===== src/rtl/updown_counter_pkg.sv =====
// Shared definitions for the up/down counter: the wrap/saturate mode encoding.
package updown_counter_pkg;

    typedef enum logic {
        MODE_WRAP = 1'b0,
        MODE_SAT  = 1'b1
    } mode_e;

endpackage


===== src/rtl/updown_counter_nextval.sv =====
// Combinational next-count and boundary-crossing computation.
// All comparisons run one bit wider than the widest operand, so a sum such as
// 14+15 is seen as 29 (past the bound) rather than an aliased 13.
module updown_counter_nextval
    import updown_counter_pkg::*;
#(
    parameter int WIDTH  = 4,
    parameter int STEP_W = 4
) (
    input  logic [WIDTH-1:0]  count,
    input  logic [STEP_W-1:0] step,
    input  logic [WIDTH-1:0]  lo_bound,
    input  logic [WIDTH-1:0]  hi_bound,
    input  logic              dir,
    input  logic              mode,
    output logic [WIDTH-1:0]  next,
    output logic              cross_up,
    output logic              cross_dn
);

    localparam int EW = ((STEP_W > WIDTH) ? STEP_W : WIDTH) + 1;

    logic [EW-1:0] cnt_e;
    logic [EW-1:0] step_e;
    logic [EW-1:0] lo_e;
    logic [EW-1:0] hi_e;
    logic [EW-1:0] sum_e;
    logic [EW-1:0] floor_e;
    logic          in_range;

    assign cnt_e    = EW'(count);
    assign step_e   = EW'(step);
    assign lo_e     = EW'(lo_bound);
    assign hi_e     = EW'(hi_bound);
    assign sum_e    = cnt_e + step_e;
    assign floor_e  = lo_e + step_e;
    assign in_range = (count >= lo_bound) && (count <= hi_bound);

    // Next value: zero step holds, out-of-range restarts at lo_bound, else step or cross.
    always_comb begin
        next     = count;
        cross_up = 1'b0;
        cross_dn = 1'b0;
        if (step_e != '0) begin
            if (!in_range) begin
                next = lo_bound;
            end else if (dir) begin
                if (sum_e <= hi_e) begin
                    next = WIDTH'(sum_e);
                end else begin
                    cross_up = 1'b1;
                    next     = (mode == MODE_SAT) ? hi_bound : lo_bound;
                end
            end else begin
                if (cnt_e >= floor_e) begin
                    next = WIDTH'(cnt_e - step_e);
                end else begin
                    cross_dn = 1'b1;
                    next     = (mode == MODE_SAT) ? lo_bound : hi_bound;
                end
            end
        end
    end

endmodule


===== src/rtl/updown_counter_param.sv =====
// Bounded up/down counter with wrap/saturate modes, synchronous clamped load,
// a registered terminal-count pulse and sticky overflow/underflow flags.
// A bad configuration (lo_bound > hi_bound) freezes count and flags.
module updown_counter_param
    import updown_counter_pkg::*;
#(
    parameter int WIDTH  = 4,
    parameter int STEP_W = 4
) (
    input  logic              clk,
    input  logic              reset,
    input  logic              en,
    input  logic              up_down,
    input  logic              load,
    input  logic [WIDTH-1:0]  load_val,
    input  logic [STEP_W-1:0] step,
    input  logic [WIDTH-1:0]  lo_bound,
    input  logic [WIDTH-1:0]  hi_bound,
    input  logic              mode,
    input  logic              clr_flags,
    output logic [WIDTH-1:0]  count,
    output logic              at_max,
    output logic              at_min,
    output logic              tc,
    output logic              ovf,
    output logic              unf,
    output logic              cfg_err
);

    logic [WIDTH-1:0] next_val;
    logic             cross_up;
    logic             cross_dn;
    logic [WIDTH-1:0] load_clamped;
    logic             set_ovf;
    logic             set_unf;

    updown_counter_nextval #(
        .WIDTH  (WIDTH),
        .STEP_W (STEP_W)
    ) u_nextval (
        .count    (count),
        .step     (step),
        .lo_bound (lo_bound),
        .hi_bound (hi_bound),
        .dir      (up_down),
        .mode     (mode),
        .next     (next_val),
        .cross_up (cross_up),
        .cross_dn (cross_dn)
    );

    assign cfg_err = (lo_bound > hi_bound);
    assign at_max  = (count == hi_bound);
    assign at_min  = (count == lo_bound);

    // Events only come from an enabled count step (load never raises one).
    assign set_ovf = en && !load && cross_up;
    assign set_unf = en && !load && cross_dn;

    // Clamp the load value into the inclusive range.
    always_comb begin
        load_clamped = load_val;
        if (load_val < lo_bound) begin
            load_clamped = lo_bound;
        end else if (load_val > hi_bound) begin
            load_clamped = hi_bound;
        end
    end

    // Count, terminal-count pulse and sticky flags; set beats clear.
    always_ff @(posedge clk or negedge reset) begin
        if (!reset) begin
            count <= '0;
            tc    <= 1'b0;
            ovf   <= 1'b0;
            unf   <= 1'b0;
        end else if (cfg_err) begin
            tc <= 1'b0;
        end else begin
            if (load) begin
                count <= load_clamped;
                tc    <= 1'b0;
            end else if (en) begin
                count <= next_val;
                tc    <= cross_up || cross_dn;
            end else begin
                tc <= 1'b0;
            end

            if (set_ovf) begin
                ovf <= 1'b1;
            end else if (clr_flags) begin
                ovf <= 1'b0;
            end

            if (set_unf) begin
                unf <= 1'b1;
            end else if (clr_flags) begin
                unf <= 1'b0;
            end
        end
    end

endmodule


===== config.mk =====
export PLATFORM = asap7
export DESIGN_NAME = updown_counter_param
export DESIGN_NICKNAME = d
export VERILOG_FILES = /design/src/rtl/updown_counter_pkg.sv /design/src/rtl/updown_counter_nextval.sv /design/src/rtl/updown_counter_param.sv
export SDC_FILE = /design/constraint.sdc
export NUM_CORES = 1
export LEC_CHECK = 0
export ABC_AREA = 1
export BUFFER_PORTS_ARGS = -buffer_cell BUFx4_ASAP7_75t_R
export CAP_MARGIN = 20
export CORE_MARGIN = 1
export CORE_UTILIZATION = 40
export CORNER = BC
export CTS_BUF_LIST = BUFx2_ASAP7_75t_R
export CTS_CLUSTER_DIAMETER = 15
export CTS_CLUSTER_SIZE = 14
export DETAILED_ROUTE_END_ITERATION = 16
export GPL_TIMING_DRIVEN = 0
export PLACE_DENSITY_LB_ADDON = 0.15
export REMOVE_ABC_BUFFERS = 1
export SLEW_MARGIN = 20
export SYNTH_ARGS = -nofsm -noshare
export SYNTH_HDL_FRONTEND = slang
export SYNTH_SLANG_ARGS = --single-unit

===== constraint.sdc =====
# times in ps, capacitances in fF
create_clock -name clk -period 810 [get_ports clk]
set_input_delay 162 -clock clk [delete_from_list [all_inputs] [get_ports clk]]
set_output_delay 162 -clock clk [all_outputs]
set_load 5 [all_outputs]

==> flow_metrics.env <==
export IMPL_post_route_util=0.477
export IMPL_die_x_um=9.99
export IMPL_total_power_mw=0.163
export IMPL_insertedDiodeCount=0
export IMPL_timing_slew_headroom=0.712
export IMPL_tritoncts_num_buffers=3
export IMPL_design_final_nets=291
export IMPL_ant_nets=0
export IMPL_synth_seq_cells=7
export IMPL_coreArea_um2=62.2
export IMPL_grt_pass1_vias=1914
export IMPL_initial_core_util=0.411
export IMPL_drt_first_iter_violations=8
export IMPL_worstSetupStartpointType="input pin"
export IMPL_cell_internal_pwr_mw=0.0706
export IMPL_seq_area_frac_synth=0.104
export IMPL_cts_hold_repair_buffers=0
export IMPL_global_route_usage_over_all_layers=0.0709
export IMPL_pwr_share_seq=0.148
export IMPL_hold_viol_final=0
export IMPL_path_max_fanout=7
export IMPL_ioPinCount=33
export IMPL_synth_warnings=1
export IMPL_avgRoutedWirePerCell_um=1.71
export IMPL_regToRegSetupSlack_ps=446
export IMPL_die_area_um2=99.7
export IMPL_number_of_clock_sinks_seen_by_cts=7
export IMPL_totalNegativeSetupSlack_ps=0
export IMPL_clock_latency_ps=28
export IMPL_drcViolationCount=0
export IMPL_required_ps=648
export IMPL_timing_worst_slew_pin_value_ps=92.1
export IMPL_worst_endpoint_arrival_ps=309
export IMPL_hold_path_class="flip-flop to flip-flop"
export IMPL_cp_end_kind="output port"
export IMPL_irDropWorstVdd_mv=0.897
export IMPL_synth_avg_cell_area_um2=0.111
export IMPL_clk_pin_slew_ps=11
export IMPL_timing_max_cap_violations=0
export IMPL_area_delta_synth_final_pct=16.2
export IMPL_placement_io_buffers=32
export IMPL_run_status="finished clean"
export IMPL_die_height_um=9.99
export IMPL_drive_above_1_share=0.328
export IMPL_clock_skew_ps=2.34
export IMPL_route_vias_total=1944
export IMPL_detail_route_vias_per_cell=6.13
export IMPL_grt_max_degree=14
export IMPL_cts_repair_resize_count=0
export IMPL_total_leakage_power_nw=16.2
export IMPL_timing_final_max_slew_violations=0
export IMPL_synth_cells=229
export IMPL_netlist_cell_types=37
export IMPL_combinationalPowerShare=0.788
export IMPL_post_cts_repair_setup_buffers=0
export IMPL_setup_violations_final=0
export IMPL_postRouteWirelength_um=543
export IMPL_synthesis_area_um2=25.5
export IMPL_place_hpwl_um=468
export IMPL_layout_worst_path_cycle_share=0.581
export IMPL_site_row_count=29
export IMPL_clockRootBuffer="BUFx2_ASAP7_75t_R"
export IMPL_powerDensity_nw_per_um2=5510
export IMPL_deepest_level_of_the_cts_h_tree=1
export IMPL_worst_r2r_path_depth=16
export IMPL_tritoncts="done"
export IMPL_setup_repair_after_global_routing_missed_its_margin="no"
export IMPL_timing_hold_worst_path_depth=2
export IMPL_fmax_mhz=2120
export IMPL_gpl_final_weighted_congestion=0.576
export IMPL_hold_slack_ps=47.3
export IMPL_first_pass_detailed_route_iteration_total=2
export IMPL_clockPowerShare=0.064
export IMPL_switchingPower_mw=0.0928
export IMPL_cts_root_to_sink_buffers=2
export IMPL_timing_final_crit_period_ps=471
export IMPL_grt_overflow=0
export IMPL_first_pass_grt_wire_length_um=894
export IMPL_switching_share=0.568
export IMPL_crit_type="input pin to output port"
cell usage in the layout, fill, tap and decap left out, drive strengths merged, types with 6 or more instances in the layout:
| cell | n |
|---|---|
| INV | 41 |
| AOI21 | 16 |
| OA21 | 9 |
| NAND2 | 27 |
| OAI21 | 33 |
| AOI22 | 6 |
| DFFASRHQN | 7 |
| TIEHI | 7 |
| FA | 8 |
| BUF | 35 |
| AND2 | 11 |
| NOR2 | 23 |
| AO21 | 13 |
cell usage after synthesis (all sizes together):
cell type,n,area [um2]
AND2,11,0.962
AND3,2,0.292
AND5,1,0.117
AO21,13,1.15
AO22,3,0.394
AO221,1,0.146
AOI21,16,1.87
AOI211,3,0.525
AOI22,6,0.875
BUF,12,1.37
DFFASRHQN,7,2.65
FA,8,1.63
INV,40,2.07
MAJ,3,0.394
NAND2,27,2.71
NOR2,23,2.13
NOR3,3,0.481
OA21,9,0.919
OA211,1,0.117
OAI21,33,3.85
OAI22,1,0.146
OR2,2,0.175
TIEHI,1,0.0437
XNOR2,2,0.335
XOR2,1,0.160
area by class of cell:
cell class	count	area [um2]
Timing Repair Buffer	32	3.27
Clock buffer	3	0.219
Fill cell	369	32.5
Tap cell	58	1.69
Sequential cell	7	2.65
Multi-Input combinational cell	169	19.4
Tie cell	7	0.306
Inverter	40	2.07
Clock inverter	1	0.0583
metal layers:
layer | vias to the layer above | wire length [um] | share of wire | track usage
M1 | 784 | - | - | -
M2 | 1052 | 234 | 0.43 | 0.170
M3 | 90 | 258 | 0.48 | 0.140
M4 | 18 | 31 | 0.057 | 0.0173
M5 | 0 | 19 | 0.035 | 0.0154
M6 | 0 | 0 | 0 | 0
M7 | - | 0 | 0 | 0
registers in the layout, indices dropped and copies added, names as in the netlist:
signal  flops
count       4
ovf         1
tc          1
unf         1
path summary, 6_finish.rpt:
kind                             startpoint       end
min in group asynchronous             reset  count[3]
worst min register to register          unf       unf
worst max register to register     count[0]  count[3]
max in group asynchronous             reset        tc
worst max-delay path            lo_bound[1]   cfg_err
worst min-delay path                    unf       unf
critical path, stage by stage:
cell                 delay [ps]
BUFx4_ASAP7_75t_R            19
INVx3_ASAP7_75t_R            14
MAJx2_ASAP7_75t_R            24
AO21x1_ASAP7_75t_R           17
NAND2x1_ASAP7_75t_R          13
AOI21x1_ASAP7_75t_R          14
INVx2_ASAP7_75t_R            16
BUFx4_ASAP7_75t_R            25
power by group through the flow:
stage / Clock [mW] / Combinational (mW) / Sequential [mW]
after floorplan: 0 / 0.105 / 0.0230
after global placement: 0 / 0.129 / 0.0246
after detailed placement: 0 / 0.129 / 0.0244
after CTS: 0.0106 / 0.129 / 0.0243
after global routing: 0.0111 / 0.135 / 0.0246
final: 0.0105 / 0.129 / 0.0242
kinds of logic after synthesis:
group / Yosys count / synth area share
AOI/OAI and AO/OA: 86 / 0.391
other: 1 / 0.00171
buffers and inverters: 52 / 0.135
xor gates and xnor gates: 3 / 0.0194
and+or+nand+nor: 69 / 0.269
adders and majority gates: 11 / 0.0794
DFF: 7 / 0.104
through the flow:
step | std cells | worst slack [ps] | instance area (um2)
finish | 317 | 339 | 29.6
global placement | 313 | 341 | 29.4
CTS | 317 | 341 | 29.6
floorplan | 223 | 397 | 24.4
detailed placement | 313 | 342 | 29.4
global route | 317 | 336 | 29.6
No activity file was read; power rests on OpenSTA's default activity.
